## src/rtl/matrix_loader.sv

```systemverilog
`default_nettype none
// ============================================================================
// Module      : matrix_loader
// Description : Accepts an operation command (opcode + 32-bit constant), then
//               streams 32-bit rows into one or two 8x8 matrices of 4-bit
//               items. It presents the assembled operands and a one-hot
//               operation select to a downstream logical unit, and waits for
//               that unit to finish before taking the next command.
// Ports       : clk                 - rising-edge clock
//               reset               - asynchronous active-low reset
//               cmd_valid/op/const  - command handshake in, cmd_ready out
//               line_valid/data     - row handshake in, line_ready out
//               unit_ready          - downstream unit finished
//               readed_lines_count  - rows accepted for current command
//               matrix_a/matrix_b   - assembled operand matrices
//               constant            - registered constant operand
//               dsc..or_            - one-hot operation selects
//               op_error            - one-cycle pulse on illegal opcode
// Revision    : 1.0 - initial release
// ============================================================================
module matrix_loader (
   input  logic         clk,
   input  logic         reset,
   input  logic         cmd_valid,
   input  logic [3:0]   cmd_op,
   input  logic [31:0]  cmd_constant,
   output logic         cmd_ready,
   input  logic         line_valid,
   input  logic [31:0]  line_data,
   output logic         line_ready,
   input  logic         unit_ready,
   output logic [7:0]   readed_lines_count,
   output logic [255:0] matrix_a,
   output logic [255:0] matrix_b,
   output logic [31:0]  constant,
   output logic         dsc,
   output logic         rsr,
   output logic         usc,
   output logic         lsr,
   output logic         awc,
   output logic         and_,
   output logic         xwc,
   output logic         or_,
   output logic         op_error
);

   localparam logic [1:0] c_ST_IDLE      = 2'd0;
   localparam logic [1:0] c_ST_LOAD_A    = 2'd1;
   localparam logic [1:0] c_ST_LOAD_B    = 2'd2;
   localparam logic [1:0] c_ST_WAIT_DONE = 2'd3;

   logic [1:0]   r_state;
   logic [1:0]   w_state_nxt;
   logic [7:0]   r_count;
   logic [255:0] r_matrix_a;
   logic [255:0] r_matrix_b;
   logic [31:0]  r_constant;
   logic [7:0]   r_op_sel;
   logic         r_op_error;
   logic         w_line_acc;
   logic         w_two_operand;
   logic         w_last_row;
   logic [7:0]   w_row_lsb;

   // Opcodes 8..15 all have bit 3 set, so bit 3 alone flags an illegal op.
   assign w_two_operand = r_op_sel[5] | r_op_sel[7];
   assign w_line_acc    = line_valid & line_ready;
   assign w_last_row    = (r_count[2:0] == 3'd7);
   // Row k sits at [255-32k -: 32]; its LSB is 32*(7-k), i.e. {~k, 5'b0}.
   assign w_row_lsb     = {~r_count[2:0], 5'd0};

   // ---------------- state register ----------------
   always_ff @(posedge clk or negedge reset) begin
      if (!reset) begin
         r_state <= c_ST_IDLE;
      end else begin
         r_state <= w_state_nxt;
      end
   end

   // ---------------- next-state logic ----------------
   always_comb begin
      w_state_nxt = r_state;
      case (r_state)
         c_ST_IDLE: begin
            if (cmd_valid && !cmd_op[3]) begin
               w_state_nxt = c_ST_LOAD_A;
            end
         end
         c_ST_LOAD_A: begin
            if (w_line_acc && w_last_row) begin
               w_state_nxt = w_two_operand ? c_ST_LOAD_B : c_ST_WAIT_DONE;
            end
         end
         c_ST_LOAD_B: begin
            if (w_line_acc && w_last_row) begin
               w_state_nxt = c_ST_WAIT_DONE;
            end
         end
         c_ST_WAIT_DONE: begin
            if (unit_ready) begin
               w_state_nxt = c_ST_IDLE;
            end
         end
         default: w_state_nxt = c_ST_IDLE;
      endcase
   end

   // ---------------- output decode ----------------
   always_comb begin
      cmd_ready  = (r_state == c_ST_IDLE);
      line_ready = (r_state == c_ST_LOAD_A) || (r_state == c_ST_LOAD_B);
   end

   // ---------------- datapath registers ----------------
   always_ff @(posedge clk or negedge reset) begin
      if (!reset) begin
         r_count    <= 8'd0;
         r_matrix_a <= 256'd0;
         r_matrix_b <= 256'd0;
         r_constant <= 32'd0;
         r_op_sel   <= 8'd0;
         r_op_error <= 1'b0;
      end else begin
         r_op_error <= 1'b0;
         case (r_state)
            c_ST_IDLE: begin
               if (cmd_valid) begin
                  if (cmd_op[3]) begin
                     r_op_error <= 1'b1;
                  end else begin
                     r_constant <= cmd_constant;
                     r_op_sel   <= 8'd1 << cmd_op[2:0];
                     r_count    <= 8'd0;
                  end
               end
            end
            c_ST_LOAD_A: begin
               if (w_line_acc) begin
                  r_matrix_a[w_row_lsb +: 32] <= line_data;
                  r_count                     <= r_count + 8'd1;
               end
            end
            c_ST_LOAD_B: begin
               // Counts 8..15 share low bits 0..7 with matrix A rows.
               if (w_line_acc) begin
                  r_matrix_b[w_row_lsb +: 32] <= line_data;
                  r_count                     <= r_count + 8'd1;
               end
            end
            c_ST_WAIT_DONE: begin
               if (unit_ready) begin
                  r_op_sel <= 8'd0;
                  r_count  <= 8'd0;
               end
            end
            default: ;
         endcase
      end
   end

   assign readed_lines_count = r_count;
   assign matrix_a           = r_matrix_a;
   assign matrix_b           = r_matrix_b;
   assign constant           = r_constant;
   assign op_error           = r_op_error;
   assign dsc                = r_op_sel[0];
   assign rsr                = r_op_sel[1];
   assign usc                = r_op_sel[2];
   assign lsr                = r_op_sel[3];
   assign awc                = r_op_sel[4];
   assign and_               = r_op_sel[5];
   assign xwc                = r_op_sel[6];
   assign or_                = r_op_sel[7];

endmodule
`default_nettype wire

```

## config.mk

```make
export PLATFORM = asap7
export DESIGN_NAME = matrix_loader
export DESIGN_NICKNAME = d
export VERILOG_FILES = /design/src/rtl/matrix_loader.sv
export SDC_FILE = /design/constraint.sdc
export NUM_CORES = 1
export LEC_CHECK = 0
export BUFFER_PORTS_ARGS = -buffer_cell BUFx2_ASAP7_75t_R
export CORE_ASPECT_RATIO = 0.7
export CORE_MARGIN = 1.2
export CORE_UTILIZATION = 50
export CORNER = TC
export CTS_CLUSTER_DIAMETER = 20
export DETAILED_ROUTE_END_ITERATION = 6
export PLACE_DENSITY_LB_ADDON = 0.12
export RECOVER_POWER = 25
export SKIP_CTS_REPAIR_TIMING = 1
export SKIP_LAST_GASP = 1
export SYNTH_ARGS = -nofsm -noshare
export SYNTH_HDL_FRONTEND = slang
export SYNTH_SLANG_ARGS = --single-unit
```

## constraint.sdc

```tcl
# times in ps, capacitances in fF
create_clock -name clk -period 250 [get_ports clk]
set_clock_uncertainty 15 [all_clocks]
set_input_delay 50 -clock clk [delete_from_list [all_inputs] [get_ports clk]]
set_output_delay 50 -clock clk [all_outputs]
set_load 2 [all_outputs]
```

### After elaboration in Yosys (flattened, before gate mapping)

Cells that the tools add are included.
Widths: inputs -> output; s select.

* register bits: 563
* input port bits: 73
* word-level logic and storage cells: 59

* add/sub/neg operators: 2
* equality and inequality tests: 11
* shift operators: 3
* muxes and demuxes: 19
* bitwise gates (word level): 4
* reduce and logical (&&, ||, !) cells: 13

Operators by type and width (number)
* $bwmux 256: 2
* $shift 32x10->256 const A: 1
* $shiftx 32x10->256: 1
* $mux 8: 6
* $pmux 8 s3: 1
* $pmux 8 s2: 1
* $reduce_and 4->1: 3
* $ne 2x2->1 const B: 5
* $neg 8->10: 1
* $add 8x1->8 const B: 1
* $mux 2: 4
* $pmux 2 s4: 1
* $shl 1x3->8 const A: 1
* $eq 2x2->1 const B: 2
* $mux 1: 4
* $ne 2x1->1 const B: 2
* $reduce_and 2->1: 2
* $eq 3x3->1 const B: 1
* $not 3->3: 1
* $reduce_and 3->1: 1
* $eq 2x1->1 const B: 1
* $logic_and 1x1->1: 2
* $logic_not 2->1: 1
* $reduce_bool 2->1: 1
* other kinds (6): 6

### Logic depth before layout (Yosys ltp)

Gate-level depths: netlist of run 1.

* depth in word-level cells: 6
* gate-level depth with buffers: 8
* mapped depth without buffers: 5

### Worst setup path after synthesis of run 1

No wires, ideal clock.

* path type: register to register
* start point: register r_count[2], in the netlist readed_lines_count[2]
* end point: register r_matrix_a[13], in the netlist matrix_a[13]
* setup time: 18.8 ps
* arrival time: 248.8 ps
* required time: 216.2 ps
* setup slack: -32.6 ps
* cell stages (with the launch flop): 7
* period minus slack after synthesis: 282.6 ps
* cell sequence: DFFASRHQNx1 > OR3x2 > NOR2x2 > AND3x2 > BUFx12f > BUFx3 > AO21x2

* word-level cells in the longest chain between the ends: 4
* elaborated cells on any way between the ends: 5

Ends and longest elaborated chain
* from (decl): RTL line 54 `logic [7:0] r_count;`
* from (signal assigned): RTL line 141 `r_count <= r_count + 8'd1;`
* from (signal assigned): RTL line 148 `r_count <= r_count + 8'd1;`
* $not 3->3 *: RTL line 70 `assign w_row_lsb = {~r_count[2:0], 5'd0};`
* $neg 8->10 *: RTL line 140 `r_matrix_a[w_row_lsb +: 32] <= line_data;`
* $shiftx 32x10->256 or $shift 32x10->256 (tied branches): RTL line 140
* $bwmux 256 *: RTL line 140
* to (signal, indexed assignment): RTL line 140
* to (decl): RTL line 55 `logic [255:0] r_matrix_a;`

Mark *: on every way between the ends. The rest lies on a longest branch, timed or not.
A chain may end at the register's enable or synchronous reset.

### Final worst setup path of run 1

* start point: register r_state[1]
* end point: output port cmd_ready

* word-level cells in the longest chain between the ends: 1

Ends and longest elaborated chain
* from (decl): RTL line 52 `logic [1:0] r_state;`
* from (signal assigned): RTL line 75 `r_state <= c_ST_IDLE;`
* from (signal assigned): RTL line 77 `r_state <= w_state_nxt;`
* $logic_not 2->1: RTL line 111 `cmd_ready = (r_state == c_ST_IDLE);`
* to (decl): RTL line 27 `output logic cmd_ready,`

Every way passes these cells.

==> results.py, run 1 <==
metrics = {
    "status": {
        "run_status": "complete, but fails checks",
        "violations": "max-slew violations, negative setup slack",
    },
    "yosys": {
        "synthArstFlopShare_pct": 100,
        "synth_top_cell_by_area": "DFFASRHQNx1",
        "synth_flop_cell": "DFFASRHQNx1",
        "post_synth_instance_area_um2": 360,
        "ys_warn_count": 1,
        "synth.top_cell.area_share_pct": 59.3,
        "netlist_instances": 2472,
        "synth-seq-cells": 563,
        "yosysMostFrequentCell": "INVx1",
        "yosysSeqAreaShare_pct": 59.3,
        "synthTopCellsByCount": "569 x INVx1, 563 x DFFASRHQNx1, 528 x AO21x1",
        "ys_top_cells_by_area": "DFFASRHQNx1 59%, AO21x1 13%, NOR2x1 12%",
        "synth.avg_cell_area_um2": 0.146,
        "synth_cell_types": 33,
    },
    "detailed_routing": {
        "wirelength_m2_um": 3260,
        "wl_m3_um": 5100,
        "drc": 0,
        "drt_wl_total_um": 10600,
        "routedWlPerCell_um": 2.52,
        "drt_iter0_markers": 823,
        "drtAntennaViolNets": 0,
        "first_pass_iters": 4,
        "vias_per_cell": 6.77,
        "wl_m4_um": 1710,
        "vias": 28400,
    },
    "layout": {
        "final_layout_size_suffix_gt1_share_pct": 38.7,
        "multi_input_area_um2": 125,
        "final_area_um2": 503,
        "synthToLayoutAreaGrowth_pct": 39.8,
        "fillCellCount": 3456,
        "final_cells": 4198,
        "fin_nets": 4044,
        "seqCellArea_um2": 213,
        "diodes": 0,
    },
    "die": {
        "rows": 82,
        "core_area_um2": 709,
        "ios": 636,
        "die-height_um": 24.8,
        "fp.dieArea_um2": 856,
        "fp.dieW_um": 34.5,
        "start_util_pct": 50.8,
    },
    "worst_setup_path": {
        "end_kind": "primary output",
        "criticalPathCategory": "flip-flop to primary output",
        "rr_worst_depth": 7,
        "timing.critical_path.mode_cell": "BUFx3",
        "r2r-start": "r_state[0]",
        "r2r-end": "matrix_a[114]",
        "worstPathRequired_ps": 185,
        "rrSetupSlack_ps": -58,
        "slowest_delay_ps": 81,
        "arrival_ps": 283,
        "crit_chain": "BUFx3 > AND2x4 > BUFx3 > BUFx2",
        "critPathLaunchType": "flip-flop",
        "crit_path_top_delay_cell": "DFFASRHQNx1",
        "crit_fanout": 6,
    },
    "global_route": {
        "grt_max_degree": 64,
        "grt_pass1_vias": 24100,
        "grt_remaining_overflow": 0,
        "grt_usage_pct": 13.2,
        "grt_pass1_wl_um": 14300,
    },
    "hold_path": {
        "hold_path_end": "matrix_b[35]",
        "hold_start": "line_data[3]",
        "hold_path.class": "input port to flip-flop",
        "hold-path-cell-count": 3,
    },
    "pwr": {
        "p_switching_mw": 4.06,
        "power.leakage_nw": 443,
        "swShare_pct": 35.8,
        "irDropWorstVdd_mv": 14.4,
        "power_mw": 11.3,
        "power.share.clock_pct": 16.4,
        "power_density_nw_per_um2": 22500,
        "combPwrFrac_pct": 42.7,
        "p_seq_share_pct": 41.0,
        "internal-power_mw": 7.29,
    },
    "sta": {
        "fin_crit_ps": 348,
        "worst_hold_slack_ps": 2.88,
        "max_freq_mhz": 2870,
        "worst_slew_pin_slew_ps": 323,
        "finalHoldViolations": 0,
        "rsz0062_at_grt": "true",
        "slew_viol_final": 25,
        "fin_crit_sh_pct": 139,
        "finalSetupViolCount": 1125,
        "slew_headroom_pct": -0.842,
        "final.setup.worst_slack_ps": -98.4,
    },
    "place": {
        "gp_congestion": 0.582,
        "placed_area_um2": 455,
        "dp.final_hpwl_um": 7450,
        "place_inst": 3837,
        "post-place-ws_ps": -41.3,
        "port_buffers": 635,
    },
    "clock_network": {
        "cts_root_buf": "BUFx8",
        "cts_buffers": 29,
        "clk_latency_ps": 100,
        "cts.path.max_buffers": 3,
        "ctsHtreeMaxLevel": 1,
        "path_clk_slew_ps": 18,
        "cts_tree": "done",
        "clock-sinks": 563,
    },
    "run": {
        "drv_cap": 0,
    },
}
## layout make-up
| type | count | share of cell area [%] |
|---|---|---|
| well taps | 206 | 1.19 |
| tie cells | 563 | 4.89 |
| clock buffers | 38 | 2.06 |
| repair buffers | 1063 | 19.3 |
| inverters | 572 | 5.03 |
| clock inverters | 14 | 0.307 |
| flip-flops and latches | 563 | 42.4 |
| multi-input cells | 1179 | 24.8 |
## layer usage
layer / vias up / part of all wire, % / GRT usage (%)
M7: - / 0 / 0
M6: 0 / 0 / 0
M5: 0 / 4.7 / 3.24
M4: 494 / 16 / 4.38
M3: 2583 / 48 / 26.3
M2: 15600 / 31 / 31.5
M1: 9772 / - / -
## state kept, by name, summed over array words and instances, names as in the netlist
| signal | flops |
|---|---|
| op_error | 1 |
| constant | 32 |
| readed_lines_count | 8 |
| matrix_a | 256 |
| matrix_b | 256 |
| r_state | 2 |
| r_op_sel | 8 |
## cell families (layout without fill, tap and decap cells)
| group | Yosys count | in the layout | share of synthesized area [%] |
|---|---|---|---|
| AOI/OAI and AO/OA | 573 | 573 | 14.2 |
| xor gates and xnor gates | 1 | 1 | 0.0446 |
| buffers and inverters | 730 | 1687 | 11.6 |
| DFF | 563 | 563 | 59.3 |
| other | 1 | 563 | 0.0122 |
| and+or+nand+nor | 604 | 605 | 14.8 |
## worst max-delay path by stage
| stage | from | slack (ps) | end | cells after the start |
|---|---|---|---|---|
| after floorplan | readed_lines_count[2] | -29 | matrix_b[10] | 7 |
| after global placement | r_state[0] | -36 | r_op_sel[5] | 6 |
| after CTS | r_state[0] | -113 | line_ready | 3 |
| after detailed placement | r_state[0] | -41 | matrix_a[126] | 5 |
| after global routing | r_state[1] | -108 | cmd_ready | 4 |
| final | r_state[1] | -98 | cmd_ready | 4 |
## cells in the final DEF (no fill, tap or decap), types with 11 or more instances in the layout
cell type / synthesis / routed
BUFx3: 19 / 181
AO21x2: 20 / 20
BUFx10: 0 / 14
NOR2x1: 512 / 188
DFFASRHQNx1: 563 / 563
AO21x1: 528 / 528
BUFx12f: 6 / 28
NOR2x2: 2 / 327
BUFx2: 76 / 755
BUFx16f: 0 / 36
BUFx6f: 42 / 64
INVx2: 1 / 11
OAI21x1: 14 / 14
TIEHIx1: 1 / 563
INVx1: 569 / 559
AND2x2: 45 / 39
## worst max-delay path: cells and delay by family (launching register included)
family | cells | cell delay, ps
buffers and inverters | 3 | 77
DFF | 1 | 81
and+or+nand+nor | 1 | 23
## through the flow
step | util, % | TNS [ps]
after floorplan | - | -8293
after global placement | 64.2 | -12992
after detailed placement | 64.2 | -14069
after CTS | 65.8 | -34445
after global routing | 71.0 | -43971
final | 71.0 | -35300
## power groups by stage
stage               Combinational (mW)  Clock [mW]  Sequential, mW
global route                      5.06        1.93            4.69
detailed placement                4.32           0            4.73
finish                            4.84        1.86            4.65
floorplan                         2.95           0            4.62
global placement                  4.28           0            4.71
CTS                               4.33        1.86            4.66
(Power assumes the default switching activity.)
==> run 2: changes to the inputs <==
--- a/config.mk
+++ b/config.mk
@@ -8,8 +8,9 @@
 export BUFFER_PORTS_ARGS = -buffer_cell BUFx2_ASAP7_75t_R
 export CORE_ASPECT_RATIO = 0.7
 export CORE_MARGIN = 1.2
-export CORE_UTILIZATION = 50
+export CORE_UTILIZATION = 51
 export CORNER = TC
+export CTS_BUF_LIST = BUFx2_ASAP7_75t_R BUFx4_ASAP7_75t_R BUFx8_ASAP7_75t_R
 export CTS_CLUSTER_DIAMETER = 20
 export DETAILED_ROUTE_END_ITERATION = 6
 export PLACE_DENSITY_LB_ADDON = 0.12
==> run 2 against run 1 <==
Effect of this change:
- the run ends with negative setup slack unresolved
- sequential power up 2%
- global-route usage is 0.35 points higher
- clock power is 9.7% higher
- non-clock buffer count down 81
- design area rose by 1.8%
- count of clock-buffer cells in the layout rose by 57
- sequential share of layout area is 0.75 points lower
- register-to-register slack worse by 4 ps
- highest routed layer is now M6
==> results.py, run 2 (same netlist as run 1, synthesis figures left out) <==
metrics = {
    "worst_setup_path": {
        "end_kind": "primary output",
        "rrSetupSlack_ps": -62,
        "r2r-end": "matrix_b[162]",
        "critPathLaunchType": "flip-flop",
        "worstPathRequired_ps": 185,
        "slowest_delay_ps": 85,
        "crit_path_top_delay_cell": "DFFASRHQNx1",
        "crit_fanout": 5,
        "criticalPathCategory": "flip-flop to primary output",
        "rr_worst_depth": 8,
        "arrival_ps": 270,
        "crit_chain": "BUFx3 > XOR2x2 > BUFx6f",
        "r2r-start": "r_state[0]",
    },
    "sta": {
        "worst_hold_slack_ps": 8.04,
        "finalHoldViolations": 0,
        "slew_viol_final": 0,
        "max_freq_mhz": 2990,
        "rsz0062_at_grt": "true",
        "worst_slew_pin_slew_ps": 251,
        "final.setup.worst_slack_ps": -84.8,
        "fin_crit_sh_pct": 134,
        "finalSetupViolCount": 1124,
        "slew_headroom_pct": 21.4,
        "fin_crit_ps": 335,
    },
    "detailed_routing": {
        "drt_iter0_markers": 627,
        "first_pass_iters": 4,
        "wl_m4_um": 1650,
        "wl_m3_um": 5340,
        "vias_per_cell": 6.81,
        "vias": 28400,
        "wirelength_m2_um": 3180,
        "drt_wl_total_um": 10700,
        "top_layer": "M6",
        "drtAntennaViolNets": 0,
        "drc": 0,
        "routedWlPerCell_um": 2.58,
    },
    "global_route": {
        "grt_pass1_wl_um": 14400,
        "grt_pass1_vias": 24400,
        "grt_remaining_overflow": 0,
        "grt_max_degree": 83,
        "grt_usage_pct": 13.6,
    },
    "clock_network": {
        "clk_latency_ps": 92,
        "cts_root_buf": "BUFx8",
        "cts_buffers": 60,
        "clock-sinks": 563,
        "path_clk_slew_ps": 17,
        "cts.path.max_buffers": 3,
        "cts_tree": "done",
        "ctsHtreeMaxLevel": 2,
    },
    "die": {
        "fp.dieW_um": 34.1,
        "fp.dieArea_um2": 841,
        "start_util_pct": 51.9,
        "core_area_um2": 693,
        "rows": 81,
        "die-height_um": 24.6,
        "ios": 636,
    },
    "place": {
        "place_inst": 3826,
        "port_buffers": 635,
        "dp.final_hpwl_um": 7410,
        "gp_congestion": 0.607,
    },
    "layout": {
        "fillCellCount": 3301,
        "diodes": 0,
        "synthToLayoutAreaGrowth_pct": 42.3,
        "layout_common_cells": "763 x BUFx2, 565 x INVx1, 563 x DFFASRHQNx1, 563 x TIEHIx1, 528 x AO21x1",
        "fin_nets": 3996,
        "final_common_cell": "BUFx2",
        "fin_util_pct": 73.9,
        "final_cells": 4165,
        "final_layout_size_suffix_gt1_share_pct": 39.2,
    },
    "pwr": {
        "irDropWorstVdd_mv": 14.0,
        "power.leakage_nw": 472,
        "power_density_nw_per_um2": 22700,
    },
    "hold_path": {
        "hold_path_end": "r_state[1]",
        "hold-path-cell-count": 5,
        "hold_start": "unit_ready",
        "hold_path.class": "input port to flip-flop",
    },
    "status": {
        "run_status": "complete, but fails checks",
        "violations": "negative setup slack",
    },
    "run": {
        "drv_cap": 0,
    },
}
run 2: cell types whose count changed in the layout (fill, tap and decap cells not counted), sizes merged:
cell,previous run,this run
AND2,46,48
INV,585,578
BUF,1101,1077
CKINVDC,1,0
run 2: metrics by stage:
stage | total power [mW] | area, µm² | setup slack [ps] | TNS (ps)
2_1_floorplan | 7.57 | 411 | -29.0 | -8293
3_3_place_gp | 8.99 | 453 | -36.0 | -13146
3_5_place_dp | 9.06 | 453 | -40.2 | -15009
4_1_cts | 11.1 | 469 | -109 | -29948
5_1_grt | 12.0 | 512 | -96.7 | -41694
6_report | 11.6 | 512 | -84.8 | -32738
run 2: area by class of cell:
cell class | count | area (µm²) | share of cell area [%]
tap | 203 | 5.92 | 1.16
timing repair buffer | 982 | 100 | 19.5
clock buffer | 95 | 14.9 | 2.91
inverter | 572 | 25.2 | 4.93
tie | 563 | 24.6 | 4.81
multi-input combinational | 1181 | 128 | 25.0
sequential | 563 | 213 | 41.7
clock inverter | 6 | 0.365 | 0.0712
run 2: critical path: cells and delay by family (launching register included):
kind | cells | cell delay [ps]
xor gates and xnor gates | 1 | 37
DFF | 1 | 85
buffers and inverters | 2 | 54
run 2: routing by layer:
metal	vias up	global-route usage (%)
M6	0	0
M5	4	4.24
M4	580	4.68
M2	15500	31.6
M1	9696	-
M3	2592	26.8
M7	-	0
run 2: report_power, final:
group          internal, mW  total, mW  switching (mW)
sequential             3.88       4.75           0.870
combinational          2.54       4.85            2.31
clock                  1.12       2.04           0.920
run 2: how the worst max path moves through the flow:
stage | startpoint | endpoint | slack [ps]
floorplan | readed_lines_count[2] | matrix_b[10] | -29
global placement | r_state[1] | matrix_b[97] | -36
detailed placement | r_state[0] | matrix_b[234] | -40
CTS | r_state[0] | line_ready | -109
global route | r_state[0] | line_ready | -97
finish | r_state[0] | line_ready | -85
==> run 3: changes to the inputs <==
--- a/config.mk
+++ b/config.mk
@@ -15,6 +15,7 @@
 export DETAILED_ROUTE_END_ITERATION = 6
 export PLACE_DENSITY_LB_ADDON = 0.12
 export RECOVER_POWER = 25
+export REMOVE_ABC_BUFFERS = 1
 export SKIP_CTS_REPAIR_TIMING = 1
 export SKIP_LAST_GASP = 1
 export SYNTH_ARGS = -nofsm -noshare
==> run 3 against run 2 <==
Effect of this change:
- the flow finishes with violations (max-slew violations, negative setup slack)
- design area decreased by 3.7%
- core utilization decreased by 2.7 points
- count of clock-buffer cells in the layout increased by 11
- sequential power decreased by 3%
- hold slack got worse by 2.4 ps
- clock power increased by 6%
- flip-flop and latch count unchanged
- sequential share of layout area increased by 1.6 points
- non-clock buffer count decreased by 6
- critical path type is now flip-flop to flip-flop
==> results.py, run 3 (same netlist as run 1, synthesis figures left out) <==
metrics = {
    "layout": {
        "diodes": 0,
        "final_layout_size_suffix_gt1_share_pct": 32.9,
        "fin_nets": 3994,
        "synthToLayoutAreaGrowth_pct": 37.1,
        "layout_common_cells": "777 x BUFx2, 567 x INVx1, 563 x DFFASRHQNx1, 563 x TIEHIx1, 528 x AO21x1",
        "final_common_cell": "BUFx2",
    },
    "sta": {
        "finalSetupViolCount": 1151,
        "slew_viol_final": 84,
        "final.setup.worst_slack_ps": -69.3,
        "fin_crit_sh_pct": 128,
        "fin_crit_ps": 319,
        "worst_slew_pin_slew_ps": 426,
        "worst_hold_slack_ps": 5.69,
        "slew_headroom_pct": -33.1,
        "finalHoldViolations": 0,
        "rsz0062_at_grt": "true",
        "max_freq_mhz": 3130,
    },
    "clock_network": {
        "path_clk_slew_ps": 15,
        "cts_root_buf": "BUFx8",
        "cts.path.max_buffers": 3,
        "ctsHtreeMaxLevel": 3,
        "cts_tree": "done",
        "cts_buffers": 66,
        "clock-sinks": 563,
        "clk_latency_ps": 90,
    },
    "die": {
        "ios": 636,
        "fp.dieArea_um2": 841,
        "start_util_pct": 51.9,
        "rows": 81,
        "die-height_um": 24.6,
        "core_area_um2": 693,
        "fp.dieW_um": 34.1,
    },
    "pwr": {
        "internal-power_mw": 7.38,
        "power_density_nw_per_um2": 22900,
        "p_seq_share_pct": 40.8,
        "power.leakage_nw": 437,
        "swShare_pct": 34.7,
        "power.share.clock_pct": 19.1,
        "irDropWorstVdd_mv": 14.0,
        "combPwrFrac_pct": 40.2,
        "power_mw": 11.3,
        "p_switching_mw": 3.92,
    },
    "worst_setup_path": {
        "arrival_ps": 386,
        "criticalPathCategory": "flip-flop to flip-flop",
        "critPathLaunchType": "flip-flop",
        "crit_fanout": 8,
        "worstPathRequired_ps": 317,
        "end_kind": "flip-flop",
    },
    "status": {
        "run_status": "complete, but fails checks",
        "violations": "max-slew violations, negative setup slack",
    },
    "place": {
        "gp_congestion": 0.595,
        "port_buffers": 635,
        "dp.final_hpwl_um": 7270,
        "post-place-ws_ps": -36.9,
    },
    "run": {
        "drv_cap": 0,
    },
    "detailed_routing": {
        "vias_per_cell": 6.87,
        "drt_wl_total_um": 11200,
        "vias": 28600,
        "drc": 0,
        "drtAntennaViolNets": 0,
        "first_pass_iters": 6,
        "drt_iter0_markers": 697,
        "routedWlPerCell_um": 2.69,
    },
    "global_route": {
        "grt_remaining_overflow": 0,
        "grtUsagem4_pct": 5.42,
        "grt_max_degree": 84,
        "top_usage_layer": "M2",
        "grt_usage_pct": 13.7,
        "use_m2_pct": 31.3,
        "grt_pass1_vias": 24000,
        "grt_use_m3_pct": 27.1,
        "grt_pass1_wl_um": 14400,
    },
    "hold_path": {
        "hold_path.class": "input port to flip-flop",
    },
}
==> run 3: cell count changes in the layout (fill, tap and decap cells not counted), moves of 6 or more <==
cell	previous run	this run
BUFx12f	81	63
BUFx16f	17	11
BUFx2	763	777
BUFx4f	5	13
BUFx8	78	85
NOR2x1	147	395
NOR2x2	368	120
==> run 3: through the flow <==
stage / setup TNS [ps] / instance area, µm² / cells / utilization (%)
floorplan: -76739 / 368 / 2876 / -
CTS: -23928 / 452 / 3924 / 65.1
global placement: -11325 / 435 / 3814 / 62.8
finish: -32329 / 493 / 4166 / 71.2
global route: -40859 / 493 / 4166 / 71.2
detailed placement: -12985 / 435 / 3814 / 62.8
==> run 3: worst max-delay path, cell delays in order, from the launching register on <==
cell	delay, ps
DFFASRHQNx1	61
BUFx3	25
BUFx6f	17
BUFx3	18
AND4x2	46
AND3x4	40
BUFx3	23
BUFx12f	18
NOR2x2	14
AO21x1	23
==> run 3: metal layers <==
metal	up-vias	part of all wire, %	wire, µm
M7	-	0	0
M6	0	0	0
M5	2	4.8	533
M4	561	17	1870
M3	2794	48	5320
M2	15600	31	3460
M1	9693	-	-
==> run 3: path summary, 6_finish.rpt <==
check                         startpoint  slack, ps       endpoint  cells after the start
min reg2reg                  r_op_sel[2]         42    r_op_sel[2]                      1
max in group asynchronous          reset         -7  matrix_a[216]                      4
max reg2reg                   r_state[0]        -69  matrix_b[250]                      9
min                        line_data[25]          6   matrix_a[57]                      3
min in group asynchronous          reset         48   constant[12]                      4
max                           r_state[0]        -69  matrix_b[250]                      9
==> run 3: cell type report <==
type,instances,area (µm²)
sequential,563,213
fill,3576,200
multi-input combinational,1179,113
timing repair buffer,976,94.9
inverter,572,25.1
tie,563,24.6
clock buffer,106,16.2
tap,203,5.92
clock inverter,4,0.277
==> run 3: power groups by stage <==
| stage | combinational, mW | clock, mW | sequential, mW |
|---|---|---|---|
| 2_1_floorplan | 2.56 | 0 | 4.49 |
| 3_3_place_gp | 4.13 | 0 | 4.57 |
| 3_5_place_dp | 4.16 | 0 | 4.58 |
| 4_1_cts | 4.18 | 2.15 | 4.53 |
| 5_1_grt | 4.74 | 2.24 | 4.65 |
| 6_report | 4.54 | 2.16 | 4.61 |
